==> src/rtl/serial_display_driver_if.sv <==
// Bus bundle for the serial 7-segment display driver: frame request/control
// inputs and the serial chain outputs.
interface serial_display_driver_if #(
    parameter int unsigned NUM_DIGITS = 4
);
    logic                      enable;
    logic                      cont;
    logic                      start;
    logic                      blank_lz;
    logic [4*NUM_DIGITS-1:0]   bcd_in;
    logic [NUM_DIGITS-1:0]     dp_in;
    logic                      ser_data;
    logic                      ser_clk;
    logic                      ser_latch;
    logic                      busy;
    logic                      frame_done;

    // Result path / controller side
    modport master (
        output enable, cont, start, blank_lz, bcd_in, dp_in,
        input  ser_data, ser_clk, ser_latch, busy, frame_done
    );

    // Display driver side
    modport slave (
        input  enable, cont, start, blank_lz, bcd_in, dp_in,
        output ser_data, ser_clk, ser_latch, busy, frame_done
    );
endinterface

==> src/rtl/serial_display_driver.sv <==
// Serial driver for chained shift-register 7-segment displays. Encodes BCD
// digits (with leading-zero blanking and decimal points) into segment bytes
// and shifts the frame out with a generated serial clock and latch strobe.
module serial_display_driver #(
    parameter int unsigned NUM_DIGITS = 4,
    parameter int unsigned CLK_DIV    = 1,
    parameter int unsigned GAP_CYCLES = 0,
    parameter int unsigned LSB_FIRST  = 1
) (
    input logic                    clk,
    input logic                    rst,
    serial_display_driver_if.slave bus
);
    localparam int unsigned FRAME_BITS = 8 * NUM_DIGITS;
    localparam int unsigned DIV_W      = (CLK_DIV > 1) ? $clog2(CLK_DIV) : 1;
    localparam int unsigned BIT_W      = $clog2(FRAME_BITS);
    localparam int unsigned GAP_W      = (GAP_CYCLES > 1) ? $clog2(GAP_CYCLES) : 1;

    typedef enum logic [1:0] {StIdle, StShift, StLatch, StGap} state_e;

    state_e                  state_q;
    logic [FRAME_BITS-1:0]   sr_q;
    logic [DIV_W-1:0]        div_q;
    logic                    half_q;
    logic [BIT_W-1:0]        bit_q;
    logic [GAP_W-1:0]        gap_q;
    logic                    ser_data_q;
    logic                    ser_clk_q;
    logic                    ser_latch_q;
    logic                    busy_q;
    logic                    done_q;

    logic [FRAME_BITS-1:0]   frame_ordered;
    logic                    div_last;
    logic                    bit_last;
    logic                    gap_last;
    logic                    frame_end;
    logic                    load;

    // Encode digits into segment bytes, laid out in transmit order (bit 0 goes out first)
    always_comb begin : encode
        logic       run;
        logic [3:0] nib;
        logic [7:0] seg;
        int         slot;
        run           = 1'b1;
        frame_ordered = '0;
        for (int i = NUM_DIGITS - 1; i >= 0; i--) begin
            nib = bcd_in_nib(i);
            // Leading-zero run ends at the first non-zero (or dash) digit; digit 0 never blanks
            if (i == 0 || nib != 4'd0) run = 1'b0;
            case (nib)
                4'd0:    seg = 8'hFC;
                4'd1:    seg = 8'h60;
                4'd2:    seg = 8'hDA;
                4'd3:    seg = 8'hF2;
                4'd4:    seg = 8'h66;
                4'd5:    seg = 8'hB6;
                4'd6:    seg = 8'hBE;
                4'd7:    seg = 8'hE0;
                4'd8:    seg = 8'hFE;
                4'd9:    seg = 8'hF6;
                default: seg = 8'h02;
            endcase
            if (run && bus.blank_lz) seg = 8'h00;
            seg[0] = seg[0] | bus.dp_in[i];
            slot = NUM_DIGITS - 1 - i;
            for (int j = 0; j < 8; j++) begin
                frame_ordered[8*slot+j] = (LSB_FIRST != 0) ? seg[j] : seg[7-j];
            end
        end
    end

    function automatic logic [3:0] bcd_in_nib(input int idx);
        return bus.bcd_in[4*idx +: 4];
    endfunction

    // Counter terminal conditions and frame (re)load decision
    always_comb begin
        div_last  = (div_q == DIV_W'(CLK_DIV - 1));
        bit_last  = (bit_q == BIT_W'(FRAME_BITS - 1));
        gap_last  = (gap_q == GAP_W'(GAP_CYCLES - 1));
        frame_end = (state_q == StLatch && div_last && GAP_CYCLES == 0) ||
                    (state_q == StGap && gap_last);
        load      = (state_q == StIdle && (bus.cont || bus.start)) || (frame_end && bus.cont);
    end

    // Frame sequencer with registered serial outputs
    always_ff @(posedge clk or posedge rst) begin
        if (rst) begin
            state_q     <= StIdle;
            sr_q        <= '0;
            div_q       <= '0;
            half_q      <= 1'b0;
            bit_q       <= '0;
            gap_q       <= '0;
            ser_data_q  <= 1'b0;
            ser_clk_q   <= 1'b0;
            ser_latch_q <= 1'b0;
            busy_q      <= 1'b0;
            done_q      <= 1'b0;
        end else if (bus.enable) begin
            if (load) begin
                // Snapshot the frame and present its first bit immediately
                state_q     <= StShift;
                sr_q        <= frame_ordered >> 1;
                ser_data_q  <= frame_ordered[0];
                ser_clk_q   <= 1'b0;
                ser_latch_q <= 1'b0;
                busy_q      <= 1'b1;
                done_q      <= 1'b0;
                div_q       <= '0;
                half_q      <= 1'b0;
                bit_q       <= '0;
                gap_q       <= '0;
            end else begin
                unique case (state_q)
                    StIdle: ;
                    StShift: begin
                        if (!div_last) begin
                            div_q <= div_q + 1'b1;
                        end else begin
                            div_q <= '0;
                            if (!half_q) begin
                                half_q    <= 1'b1;
                                ser_clk_q <= 1'b1;
                            end else if (bit_last) begin
                                state_q     <= StLatch;
                                half_q      <= 1'b0;
                                ser_clk_q   <= 1'b0;
                                ser_data_q  <= 1'b0;
                                ser_latch_q <= 1'b1;
                                done_q      <= (CLK_DIV == 1);
                            end else begin
                                // Falling edge of ser_clk: advance to the next bit
                                half_q     <= 1'b0;
                                ser_clk_q  <= 1'b0;
                                bit_q      <= bit_q + 1'b1;
                                ser_data_q <= sr_q[0];
                                sr_q       <= sr_q >> 1;
                            end
                        end
                    end
                    StLatch: begin
                        if (!div_last) begin
                            div_q  <= div_q + 1'b1;
                            done_q <= (div_q == DIV_W'(CLK_DIV - 2));
                        end else begin
                            div_q       <= '0;
                            ser_latch_q <= 1'b0;
                            done_q      <= 1'b0;
                            if (GAP_CYCLES > 0) begin
                                state_q <= StGap;
                                gap_q   <= '0;
                            end else begin
                                state_q <= StIdle;
                                busy_q  <= 1'b0;
                            end
                        end
                    end
                    StGap: begin
                        if (!gap_last) begin
                            gap_q <= gap_q + 1'b1;
                        end else begin
                            state_q <= StIdle;
                            busy_q  <= 1'b0;
                        end
                    end
                endcase
            end
        end
    end

    assign bus.ser_data   = ser_data_q;
    assign bus.ser_clk    = ser_clk_q;
    assign bus.ser_latch  = ser_latch_q;
    assign bus.busy       = busy_q;
    assign bus.frame_done = done_q;
endmodule

==> src/flat_wrapper.sv <==
// flat-port wrapper written by rule: the top's interface ports become plain ports
module serial_display_driver_flat 
#(
    parameter int unsigned NUM_DIGITS = 4,
    parameter int unsigned CLK_DIV    = 1,
    parameter int unsigned GAP_CYCLES = 0,
    parameter int unsigned LSB_FIRST  = 1
)
  (clk, rst, bus_enable, bus_cont, bus_start, bus_blank_lz, bus_bcd_in, bus_dp_in, bus_ser_data, bus_ser_clk, bus_ser_latch, bus_busy, bus_frame_done);
  serial_display_driver_if #(.NUM_DIGITS(NUM_DIGITS)) bus_i ();
  input logic clk;
  input logic rst;
  input wire logic [$bits(bus_i.enable)-1:0] bus_enable;
  input wire logic [$bits(bus_i.cont)-1:0] bus_cont;
  input wire logic [$bits(bus_i.start)-1:0] bus_start;
  input wire logic [$bits(bus_i.blank_lz)-1:0] bus_blank_lz;
  input wire logic [$bits(bus_i.bcd_in)-1:0] bus_bcd_in;
  input wire logic [$bits(bus_i.dp_in)-1:0] bus_dp_in;
  output wire logic [$bits(bus_i.ser_data)-1:0] bus_ser_data;
  output wire logic [$bits(bus_i.ser_clk)-1:0] bus_ser_clk;
  output wire logic [$bits(bus_i.ser_latch)-1:0] bus_ser_latch;
  output wire logic [$bits(bus_i.busy)-1:0] bus_busy;
  output wire logic [$bits(bus_i.frame_done)-1:0] bus_frame_done;
  assign bus_i.enable = bus_enable;
  assign bus_i.cont = bus_cont;
  assign bus_i.start = bus_start;
  assign bus_i.blank_lz = bus_blank_lz;
  assign bus_i.bcd_in = bus_bcd_in;
  assign bus_i.dp_in = bus_dp_in;
  assign bus_ser_data = bus_i.ser_data;
  assign bus_ser_clk = bus_i.ser_clk;
  assign bus_ser_latch = bus_i.ser_latch;
  assign bus_busy = bus_i.busy;
  assign bus_frame_done = bus_i.frame_done;
  serial_display_driver #(.NUM_DIGITS(NUM_DIGITS), .CLK_DIV(CLK_DIV), .GAP_CYCLES(GAP_CYCLES), .LSB_FIRST(LSB_FIRST)) u_core (.clk(clk), .rst(rst), .bus(bus_i));
endmodule
==> config.mk <==
export PLATFORM = asap7
export DESIGN_NAME = serial_display_driver_flat
export DESIGN_NICKNAME = d
export VERILOG_FILES = /design/src/rtl/serial_display_driver_if.sv /design/src/rtl/serial_display_driver.sv /design/src/flat_wrapper.sv
export SDC_FILE = /design/constraint.sdc
export NUM_CORES = 1
export LEC_CHECK = 0
export BUFFER_PORTS_ARGS = -buffer_cell BUFx2_ASAP7_75t_R
export CAP_MARGIN = 10
export CORE_UTILIZATION = 60
export CORNER = WC
export DETAILED_ROUTE_END_ITERATION = 7
export PLACE_DENSITY = 0.82
export SETUP_SLACK_MARGIN = 15.0
export SLEW_MARGIN = 5
export SYNTH_ARGS = -nofsm -noshare
export SYNTH_HDL_FRONTEND = slang
export SYNTH_SLANG_ARGS = --single-unit
==> constraint.sdc <==
# times in ps, capacitances in fF
create_clock -name clk -period 463 [get_ports clk]
set_clock_uncertainty 10 [all_clocks]
set_input_delay 46.3 -clock clk [delete_from_list [all_inputs] [get_ports clk]]
set_output_delay 46.3 -clock clk [all_outputs]
set_load 1 [all_outputs]
# Yosys cells after proc, flatten, opt, wreduce, memory -nomap -nowiden
# Memories as Yosys holds them, arrays and structs flattened.
# Cells that the tools add are included.
[classes] add_sub_neg=3 eq_ne=11 mux=50 n_bitwise=5 reduce_logical=31
[ops] operator="32-bit two-way mux" n=5
[ops] operator="1-bit two-way mux" n=27
[ops] operator="5-bit two-way mux" n=5
[ops] operator="8-bit two-way mux" n=3
[ops] operator="4-bit nonzero test" n=4
[ops] operator="2-bit two-way mux" n=6
[ops] operator="5-bit AND reduction" n=2
[ops] operator="3-bit by 1-bit inequality test with 1-bit output (second input constant)" n=3
[ops] operator="4-bit AND reduction" n=2
[ops] operator="2-bit nonzero test" n=4
[ops] operator="1-bit logical AND" n=7
[ops] operator="7-bit AND reduction" n=1
[ops] operator="3-bit inequality test (second input constant)" n=2
[ops] operator="1-bit one-hot mux with 2 select lines" n=3
[ops] operator="2-bit one-hot mux with 3 select lines" n=1
[ops] operator="6-bit AND reduction" n=1
[ops] operator="3-bit nonzero test" n=2
[ops] operator="5-bit by 1-bit adder with 5-bit output (second input constant)" n=1
[ops] operator="5-bit == test (second input constant)" n=1
[ops] operator="2-bit == test (second input constant)" n=2
[ops] operator="2-bit inequality test (second input constant)" n=2
[ops] operator="2-bit AND reduction" n=2
[ops] operator="1-bit logical OR" n=3
[ops] operator="1-bit OR" n=3
[ops] operator="7 further kinds" n=8
[word_totals] register_bits=46 romBits=448 inputBits=26 out_inout_bits=5 elab_cells=114 mem_count=4
[memory_table] memory="(name not given)" depth=16 width=7 read_ports=1 rd_ports_with_merged_regs=0 wr=0 line="serial_display_driver.sv:52" text="case (nib)"
[memory_table] memory="(name not given)" depth=16 width=7 read_ports=1 rd_ports_with_merged_regs=0 wr=0 line="serial_display_driver.sv:52"
[memory_table] memory="(name not given)" depth=16 width=7 read_ports=1 rd_ports_with_merged_regs=0 wr=0 line="serial_display_driver.sv:52"
[memory_table] memory="(name not given)" depth=16 width=7 read_ports=1 rd_ports_with_merged_regs=0 wr=0 line="serial_display_driver.sv:52"

# Logic depth before layout (Yosys ltp)
# Gate-level depths: netlist of run 1.
[logic_depth] depth_word=8 depth_mapped=8 ltp_nobuf=5

# Worst setup path after synthesis of run 1
# No wires, ideal clock.
[synth_timing] path_kind="flip-flop to flip-flop" startpoint="reg u_core.bit_q[3]" endpoint="reg u_core.sr_q[1]" t_arrival_ps=397.9 required_ps=415.8 path_slack_ps=17.9 stages_incl_launch_ff=7 synth_period_minus_slack_ps=445.1 path_cell_list="DFFASRHQNx1 OR5x1 AND5x1 AO21x2 BUFx6f OA211x2 AOI21x1"
[synth_via] elab_chain_len=3
[synth_lines] item="start: declaration" line="serial_display_driver.sv:25" text="logic [BIT_W-1:0] bit_q;"
[synth_lines] item="start signal: assignment" line="serial_display_driver.sv:138" text="bit_q <= bit_q + 1'b1;"
[synth_lines] item="5-bit == test" line="serial_display_driver.sv:81" text="bit_last = (bit_q == BIT_W'(FRAME_BITS - 1));"
[synth_lines] item="2-bit inequality test (no source line)"
[synth_lines] item="5-bit AND reduction (no source line)"
[synth_lines] item="end signal: assignment" line="serial_display_driver.sv:106" text="sr_q <= frame_ordered >> 1;"
[synth_lines] item="end signal: assignment" line="serial_display_driver.sv:140" text="sr_q <= sr_q >> 1;"
[synth_lines] item="end: declaration" line="serial_display_driver.sv:22" text="logic [FRAME_BITS-1:0] sr_q;"
# Every way passes these cells.
# A chain may end at the register's enable or synchronous reset.

# Worst setup path after layout of run 1
[layout_timing] startpoint="reg u_core.bit_q[3]" endpoint="reg u_core.sr_q[13]"
# The elaborated chain is that of the path after synthesis.

==> flow_metrics.tcl, run 1 <==
set metrics [dict create \
    syn_area_per_cell_um2 0.132 \
    yosys-top-cells-area "DFFASRHQNx1 38%, AO21x1 7.9%, OA21x2 5.4%" \
    grt.total_usage 0.0896 \
    gp_congestion 0.579 \
    m4_length_um 74 \
    drt-m2-wl_um 287 \
    cp.required_ps 512 \
    ys_ff_latch 43 \
    rsz0062_at_grt "yes" \
    intPower_mw 0.297 \
    end_kind "register" \
    arrival_ps 489 \
    switchingPower_mw 0.187 \
    p_clk_frac 0.102 \
    final_cells 472 \
    core_um2 70.5 \
    drt_iter0_markers 119 \
    relSlewSlack 0.401 \
    ys_seq_area_frac 0.378 \
    drv_slew 0 \
    grt-ovfl-total 0 \
    fmax_mhz 2280 \
    finalSetupTns_ps 0 \
    fin_crit_ps 439 \
    worst_hold_path_type "in2reg" \
    cts_tree "done" \
    io_buffers 30 \
    drt_wl_total_um 791 \
    sw_frac_of_total 0.385 \
    leakage_nw 487 \
    routed-wl-m3_um 401 \
    drtPass1Iterations 4 \
    htreeDepth 2 \
    outcome "finished, final reports clean" \
    p_seq_frac 0.362 \
    worst_pin_slew_ps 192 \
    drv_cap 0 \
    syn_to_final_growth_pct 16.6 \
    p_total_mw 0.484 \
    final_common_cell "BUFx2" \
    dieHeight_um 10.5 \
    path_class "reg2reg" \
    vias_per_cell 7.15 \
    grt_max_degree 30 \
    grt_pass1_vias 3059 \
    die_w_um 10.5 \
    synth_cells 326 \
    start_kind "register" \
    crit_fanout 11 \
    drc 0 \
    clk_latency_ps 83 \
    setup_violations 0 \
    nets 435 \
    rows 31 \
    netlist_area_um2 43.1 \
    r2r_setup_slack_ps 24 \
    cts.clk_slew.worst_paths_ps 63 \
    fillerInstances 373 \
    cts_root_buf "BUFx2" \
    numClockSinks 43 \
    yosysUniqueCellTypes 34 \
    antenna_cells 0 \
    synth_top_area_frac 0.378 \
    cts_buffers 5 \
    post-place-cells 450 \
    boundaryPins 31 \
    dpl.hpwl_um 572 \
    vias 3375 \
    start_util 0.612 \
    ant_nets 0 \
    finalHoldViolations 0 \
    grt_pass1_wl_mm 1.33 \
    dieArea_um2 110 \
    yosys_warnings 1 \
    fin_crit_sh 0.949 \
    peakVddDrop_v 0.00329 \
    drive_above_1_share 0.322 \
    powerDensity_mw_per_mm2 9620 \
    combPwrFrac 0.535 \
    post_drt_wl_per_cell_um 1.68 \
    synth_top_cell_by_area "DFFASRHQNx1" \
    cts_max_path_buffers 2 \
    layout_common_cells "57 x BUFx2, 43 x DFFASRHQNx1, 43 x TIEHIx1" \
]
-- power by group through the flow --
stage          clock, mW  sequential, mW  combinational (mW)
2_1_floorplan          0           0.176               0.210
3_3_place_gp           0           0.178               0.235
3_5_place_dp           0           0.178               0.239
4_1_cts           0.0500           0.176               0.247
5_1_grt           0.0526           0.178               0.272
6_report          0.0496           0.175               0.259
-- cells in the mapped netlist, drive strengths merged --
cell       instances
AO22               2
AND4               2
DFFASRHQN         43
INV               35
AOI22             11
AND2               6
MAJ                1
AO32               8
XOR2               1
NOR3               1
OAI22              4
OR2                5
AO221              2
AND5               1
BUF               31
AOI21             18
NAND2             14
AO21              40
OA31               1
OA21              23
TIEHI              1
OA211             17
XNOR2              2
OR4                5
AOI211             3
AND3               7
NOR2              13
OR5                1
OAI21              6
OR3               22
-- registers in the layout, indices dropped and copies added, names as in the netlist --
register	flops
u_core.bus.frame_done	1
u_core.gap_last	1
u_core.bit_q	5
u_core.half_q	1
u_core.bus.ser_data	1
u_core.state_q	2
u_core.sr_q	31
u_core.bus.busy	1
-- final timing paths --
| check | end | depth (start not counted) | start |
|---|---|---|---|
| worst min register to register | u_core.sr_q[21]$_DFFE_PP0P_ | 1 | u_core.sr_q[21]$_DFFE_PP0P_ |
| worst max register to register | u_core.sr_q[13]$_DFFE_PP0P_ | 6 | u_core.bit_q[3]$_DFFE_PP0P_ |
| worst max-delay path | u_core.sr_q[13]$_DFFE_PP0P_ | 6 | u_core.bit_q[3]$_DFFE_PP0P_ |
| worst min-delay path | u_core.sr_q[7]$_DFFE_PP0P_ | 4 | bus_dp_in[2] |
| max in group asynchronous | u_core.bus.busy$_DFFE_PP0P_ | 4 | rst |
| min in group asynchronous | u_core.gap_last$_DFFE_PP0P_ | 3 | rst |
-- worst max-delay path, stage by stage, from the launching register on --
cell and delay, ps:
DFFASRHQNx1 105, OR5x1 77, AND5x1 53, AO21x2 63, BUFx2 52, OA21x2 34, AOI22x1 21
-- logic make-up (layout without fill, tap and decap cells) --
logic type | Yosys count | after routing | synth area share
AOI/OAI and AO/OA | 135 | 136 | 0.349
xor gates and xnor gates | 3 | 3 | 0.0112
adders and majority gates | 1 | 1 | 0.00304
buffers and inverters | 66 | 107 | 0.0963
DFF | 43 | 43 | 0.378
other | 1 | 43 | 0.00101
and+or+nand+nor | 77 | 77 | 0.162
-- stage by stage --
stage	setup slack, ps	utilization	area (µm²)	hold slack, ps
after floorplan	17.9	-	45.0	52.8
after global placement	15.5	0.684	48.3	71.6
after detailed placement	9.08	0.684	48.3	72.6
after CTS	11.5	0.705	49.7	4.91
after global routing	6.81	0.714	50.3	2.72
final	23.6	0.714	50.3	5.84
-- metal layers --
| metal | vias up | part of all wire | GRT usage |
|---|---|---|---|
| M7 | - | 0 | 0 |
| M6 | 0 | 0 | 0 |
| M5 | 0 | 0.035 | 0.0218 |
| M4 | 34 | 0.094 | 0.0220 |
| M3 | 224 | 0.51 | 0.179 |
| M2 | 1838 | 0.36 | 0.215 |
| M1 | 1279 | - | - |
-- layout make-up --
| type | count | area, µm² | share of cell area |
|---|---|---|---|
| Multi-Input combinational cell | 217 | 22.8 | 0.452 |
| Timing Repair Buffer | 64 | 5.21 | 0.103 |
| Clock buffer | 7 | 0.744 | 0.0148 |
| Sequential cell | 43 | 16.3 | 0.324 |
| Inverter | 35 | 1.55 | 0.0307 |
| Tie cell | 43 | 1.88 | 0.0374 |
| Tap cell | 62 | 1.81 | 0.0359 |
| Clock inverter | 1 | 0.0729 | 0.00145 |
-- what timing repair did --
action	CTS	global route
setup endpoints to repair	13	25
gates resized for setup	3	2
hold buffers	3	0
setup buffers	1	8
hold endpoints to repair	30	0
gates cloned	2	0
Note: power is estimated with default switching activity, not from simulation.
==> run 2, diff against run 1 <==
--- a/config.mk
+++ b/config.mk
@@ -5,6 +5,7 @@
 export SDC_FILE = /design/constraint.sdc
 export NUM_CORES = 1
 export LEC_CHECK = 0
+export ABC_AREA = 1
 export BUFFER_PORTS_ARGS = -buffer_cell BUFx2_ASAP7_75t_R
 export CAP_MARGIN = 10
 export CORE_UTILIZATION = 60
==> run 2 against run 1 <==
Effect of this change: final area increased by 17%; sequential cell count did not move; final cell count rose by 21%; die area increased by 15%; global-route usage decreased by 0.14 points; non-clock buffer count fell by 3; worst hold slack better by 2.0 ps; clock power fell by 1%; largest cell class unchanged.
==> flow_metrics.tcl, run 2 <==
set metrics [dict create \
    outcome "finished, final reports clean" \
    post-synth-top-count-cell "INVx1" \
    yosysUniqueCellTypes 27 \
    die_w_um 11.2 \
    cts_tree "done" \
    fin_area_um2 58.7 \
    fin_crit_sh 0.941 \
    fmax_mhz 2290 \
    drt_wl_total_um 845 \
    numClockSinks 43 \
    dpl.hpwl_um 647 \
    finalSetupTns_ps 0 \
    regMostFlops "u_core.sr_q" \
    ant_nets 0 \
    postLayoutCoreUtil 0.717 \
    setup_violations 0 \
    grt.total_usage 0.0882 \
    multiInputGateArea_um2 29.5 \
    drv_slew 0 \
    end_kind "register" \
    async_flop_share 1.00 \
    largest_reg_flops 31 \
    syn_to_final_growth_pct 15.1 \
    drtPass1Iterations 2 \
    cts.clk_slew.worst_paths_ps 63 \
    layout_common_cells "66 x INVx1, 60 x OAI21x1, 57 x NOR2x1" \
    rows 33 \
    place_ws_ps 18.5 \
    placed_cell_area_um2 56.5 \
    netlist_area_um2 51.0 \
    rsz0062_at_grt "yes" \
    cts_max_path_buffers 2 \
    nets 528 \
    drive_above_1_share 0.203 \
    clk_latency_ps 82 \
    powerDensity_mw_per_mm2 9300 \
    relSlewSlack 0.397 \
    start_util 0.623 \
    synth_top_cell_by_area "DFFASRHQNx1" \
    reg_top3 "u_core.sr_q x31, u_core.bit_q x5, u_core.state_q x2" \
    p_total_mw 0.546 \
    io_buffers 30 \
    grt_pass1_vias 3482 \
    synth_cells 415 \
    final_common_cell "INVx1" \
    syn_area_per_cell_um2 0.123 \
    yosys_warnings 1 \
    fin_hold_ws_ps 7.80 \
    dieArea_um2 126 \
    fin_ws_ps 27.2 \
    yosys-top-cells-area "DFFASRHQNx1 32%, OAI21x1 14%, AOI21x1 10%" \
    drt_iter0_markers 96 \
    grt_max_degree 29 \
    path_class "reg2reg" \
    final_cells 569 \
    core_um2 81.8 \
    htreeDepth 2 \
    cp.required_ps 508 \
    synth_top_area_frac 0.320 \
    fin_crit_ps 436 \
    fillerInstances 437 \
    synth.cells.most_frequent "68 x INVx1, 60 x OAI21x1, 57 x NOR2x1" \
    leakage_nw 528 \
    finalHoldViolations 0 \
    worst_hold_path_type "in2reg" \
    ys_seq_area_frac 0.320 \
    synthFlopType "DFFASRHQNx1" \
    grt_pass1_wl_mm 1.49 \
    vias_per_cell 6.32 \
    grt-ovfl-total 0 \
    drv_cap 0 \
    start_kind "register" \
    antenna_cells 0 \
    post_drt_wl_per_cell_um 1.49 \
    vias 3595 \
    crit_fanout 23 \
    regArea_um2 16.3 \
    post-place-cells 545 \
    worst_pin_slew_ps 193 \
    peakVddDrop_v 0.00302 \
    gp_congestion 0.527 \
    ys_ff_latch 43 \
    cts_buffers 5 \
    arrival_ps 481 \
    drc 0 \
    boundaryPins 31 \
    cts_root_buf "BUFx2" \
    dieHeight_um 11.2 \
]
run 2: layout make-up:
class | instances | share of cell area
clock inverters | 1 | 0.00149
flip-flops and latches | 43 | 0.278
inverters | 70 | 0.0532
clock buffers | 7 | 0.0122
multi-input cells | 278 | 0.503
tie cells | 43 | 0.0320
repair buffers | 61 | 0.0875
well taps | 66 | 0.0328
run 2: what timing repair did:
item	4_1_cts	5_1_grt
cloned	0	0
pin swaps	0	1
hold buffers	8	0
endpoints found under the setup margin	16	33
gates resized for setup	2	7
endpoints found under the hold margin	34	0
setup buffers	1	7
run 2: worst max-delay path: stages (launching register included):
cell,delay [ps]
DFFASRHQNx1,132
AND2x2,50
NAND2x1,31
NAND2x2,28
AOI21x1,39
BUFx10,58
NOR3x1,31
AOI21x1,21
run 2: metal layers:
layer,global-route usage,up-vias,routed length (µm)
M1,-,1453,-
M2,0.195,1955,307
M3,0.193,163,452
M4,0.0171,24,62
M5,0.0208,0,22
M6,0,0,0
M7,0,-,0
run 2: cell families after synthesis:
kind of cell,Yosys count,share of synthesized area
flip-flops,43,0.320
other,1,0.000858
AO/OA/AOI/OAI,141,0.307
AND/OR/NAND/NOR,130,0.251
XOR/XNOR,6,0.0189
buffers and inverters,93,0.100
adder cells (fa/ha/maj),1,0.00257
run 2: power by group:
part           internal (mW)  switching [mW]  total [mW]
Sequential             0.138          0.0267       0.164
Clock                 0.0210          0.0280      0.0490
Combinational          0.132           0.200       0.333
Total                  0.291           0.254       0.546
run 2: path summary, 6_finish.rpt:
kind                            cells past startpoint                           to  slack [ps]                          start
worst max-delay path                                7  u_core.sr_q[19]$_DFFE_PP0P_          27  u_core.state_q[1]$_DFFE_PP0P_
min in group asynchronous                           3  u_core.sr_q[19]$_DFFE_PP0P_          14                            rst
max in group asynchronous                           4  u_core.gap_last$_DFFE_PP0P_         285                            rst
worst min register to register                      1  u_core.bus.busy$_DFFE_PP0P_          71    u_core.bus.busy$_DFFE_PP0P_
worst max register to register                      7  u_core.sr_q[19]$_DFFE_PP0P_          27  u_core.state_q[1]$_DFFE_PP0P_
worst min-delay path                                4   u_core.sr_q[3]$_DFFE_PP0P_           8                 bus_bcd_in[15]
==> run 3, diff against run 2 <==
--- a/config.mk
+++ b/config.mk
@@ -8,6 +8,7 @@
 export ABC_AREA = 1
 export BUFFER_PORTS_ARGS = -buffer_cell BUFx2_ASAP7_75t_R
 export CAP_MARGIN = 10
+export CORE_MARGIN = 1.5
 export CORE_UTILIZATION = 60
 export CORNER = WC
 export DETAILED_ROUTE_END_ITERATION = 7
==> run 3 against run 2 <==
Effect of this change: register-to-register slack got worse by 5 ps; final area rose by 1.5%; via count rose by 1.9%; first-iteration DRC count fell by 51%; die area rose by 19%; sequential power barely moved; count of clock-buffer cells in the layout did not move; sequential share of layout area fell by 0.41 points; critical path type unchanged.
==> flow_metrics.tcl, run 3 (synthesized netlist as in run 2, its figures left out) <==
set metrics [dict create \
    worst_pin_slew_ps 213 \
    path_class "reg2reg" \
    slowest_delay_ps 117 \
    io_buffers 30 \
    fmax_mhz 2270 \
    relSlewSlack 0.334 \
    fin_hold_ws_ps 4.49 \
    clk_latency_ps 83 \
    fin_area_um2 59.6 \
    dieArea_um2 149 \
    end_kind "register" \
    cts_tree "done" \
    reg2regPathDepth 8 \
    critPathTopFamily "flip-flops" \
    regMostFlops "u_core.sr_q" \
    final_common_cell "INVx1" \
    nets 535 \
    grt_pass1_wl_mm 1.55 \
    min-delay-start "bus_bcd_in[15]" \
    grt.total_usage 0.0747 \
    cp.depth 8 \
    start_kind "register" \
    timing.rr.start "u_core.state_q[1]$_DFFE_PP0P_" \
    outcome "finished, final reports clean" \
    arrival_ps 486 \
    fin_crit_sh 0.953 \
    drv_cap 0 \
    die_w_um 12.2 \
    boundaryPins 31 \
    crit_path_top_delay_cell "DFFASRHQNx1" \
    cts_max_path_buffers 2 \
    cp-startpoint "u_core.state_q[1]$_DFFE_PP0P_" \
    postLayoutCoreUtil 0.728 \
    syn_to_final_growth_pct 16.8 \
    leakage_nw 554 \
    layout_common_cells "67 x INVx1, 60 x OAI21x1, 57 x NOR2x1" \
    dpl.hpwl_um 677 \
    fin_ws_ps 21.8 \
    cts.clk_slew.worst_paths_ps 64 \
    peakVddDrop_v 0.00272 \
    htreeDepth 2 \
    drt_iter0_markers 47 \
    cp.required_ps 507 \
    placed_cell_area_um2 56.9 \
    gp_congestion 0.511 \
    routed-wl-m3_um 480 \
    vias_per_cell 6.36 \
    rows 33 \
    cts_root_buf "BUFx2" \
    powerDensity_mw_per_mm2 9390 \
    grt_pass1_vias 3634 \
    top_layer "M5" \
    worstPathCellList "BUFx6f -> AND2x2 -> NAND2x2 -> NAND2x2 -> AOI21x1 -> BUFx6f -> NOR3x1 -> AOI21x1" \
    reg_top3 "u_core.sr_q x31, u_core.bit_q x5, u_core.state_q x2" \
    rsz0062_at_grt "yes" \
    crit_fanout 8 \
    vias 3665 \
    numClockSinks 43 \
    fin_crit_ps 441 \
    final_cells 576 \
    path_buf_inv 2 \
    place_ws_ps -9.55 \
    largest_reg_flops 31 \
    worst_hold_path_type "in2reg" \
    m4_length_um 70 \
    drc 0 \
    core_um2 81.8 \
    drtPass1Iterations 2 \
    drv_slew 0 \
    finalHoldViolations 0 \
    cts_buffers 5 \
    hold_path_depth 4 \
    drive_above_1_share 0.214 \
    setup_violations 0 \
    post-place-cells 549 \
    drt_wl_total_um 884 \
    grt-ovfl-total 0 \
    drt-m2-wl_um 308 \
    antenna_cells 0 \
    start_util 0.623 \
    ant_nets 0 \
    post_drt_wl_per_cell_um 1.53 \
    grt_max_degree 31 \
    dieHeight_um 12.2 \
]
## run 3: worst paths after layout
check,endpoint,slack (ps)
setup / recovery,u_core.sr_q[20]$_DFFE_PP0P_,22
hold / removal,u_core.sr_q[3]$_DFFE_PP0P_,4
setup reg to reg,u_core.sr_q[20]$_DFFE_PP0P_,22
hold reg to reg,u_core.sr_q[30]$_DFFE_PP0P_,71
max in group asynchronous,u_core.sr_q[13]$_DFFE_PP0P_,277
min in group asynchronous,u_core.sr_q[17]$_DFFE_PP0P_,23
## run 3: tightest hold or removal path, cell delays in order
cell     delay (ps)
BUFx2            27
NAND2x1          17
NAND3x1          26
AOI21x1          16
## run 3: final cells by class
type,count,area [µm²]
inverters,70,3.11
clock buffers,7,0.744
clock inverters,1,0.0729
well taps,66,1.92
flip-flops and latches,43,16.3
tie cells,43,1.88
fillers,426,22.2
multi-input cells,278,29.6
repair buffers,68,5.95
## run 3: metrics by stage
stage | power (mW) | TNS, ps
final | 0.559 | 0
after global routing | 0.585 | 0
after CTS | 0.550 | 0
after detailed placement | 0.492 | -39.4
after global placement | 0.485 | 0
after floorplan | 0.453 | 0
## run 3: layer usage
metal  up-vias  global-route usage
M7           -                   0
M6           0                   0
M3         174               0.168
M1        1467                   -
M5           0              0.0183
M4          22              0.0141
M2        2002               0.159
## run 3: timing repair
item                                   in CTS  in global routing
gates cloned                                0                  2
resized for setup                           3                 10
pin swaps                                   0                  4
setup endpoints to repair                  22                 25
hold buffers                                7                  1
setup buffers                               4                  5
endpoints found under the hold margin      35                  1
## run 3: power breakdown
group | internal (mW) | total [mW] | leakage [nW] | switching [mW]
combinational | 0.140 | 0.346 | 442 | 0.206
sequential | 0.138 | 0.162 | 98.3 | 0.0246
clock | 0.0222 | 0.0506 | 13.3 | 0.0284
total | 0.300 | 0.559 | 554 | 0.259
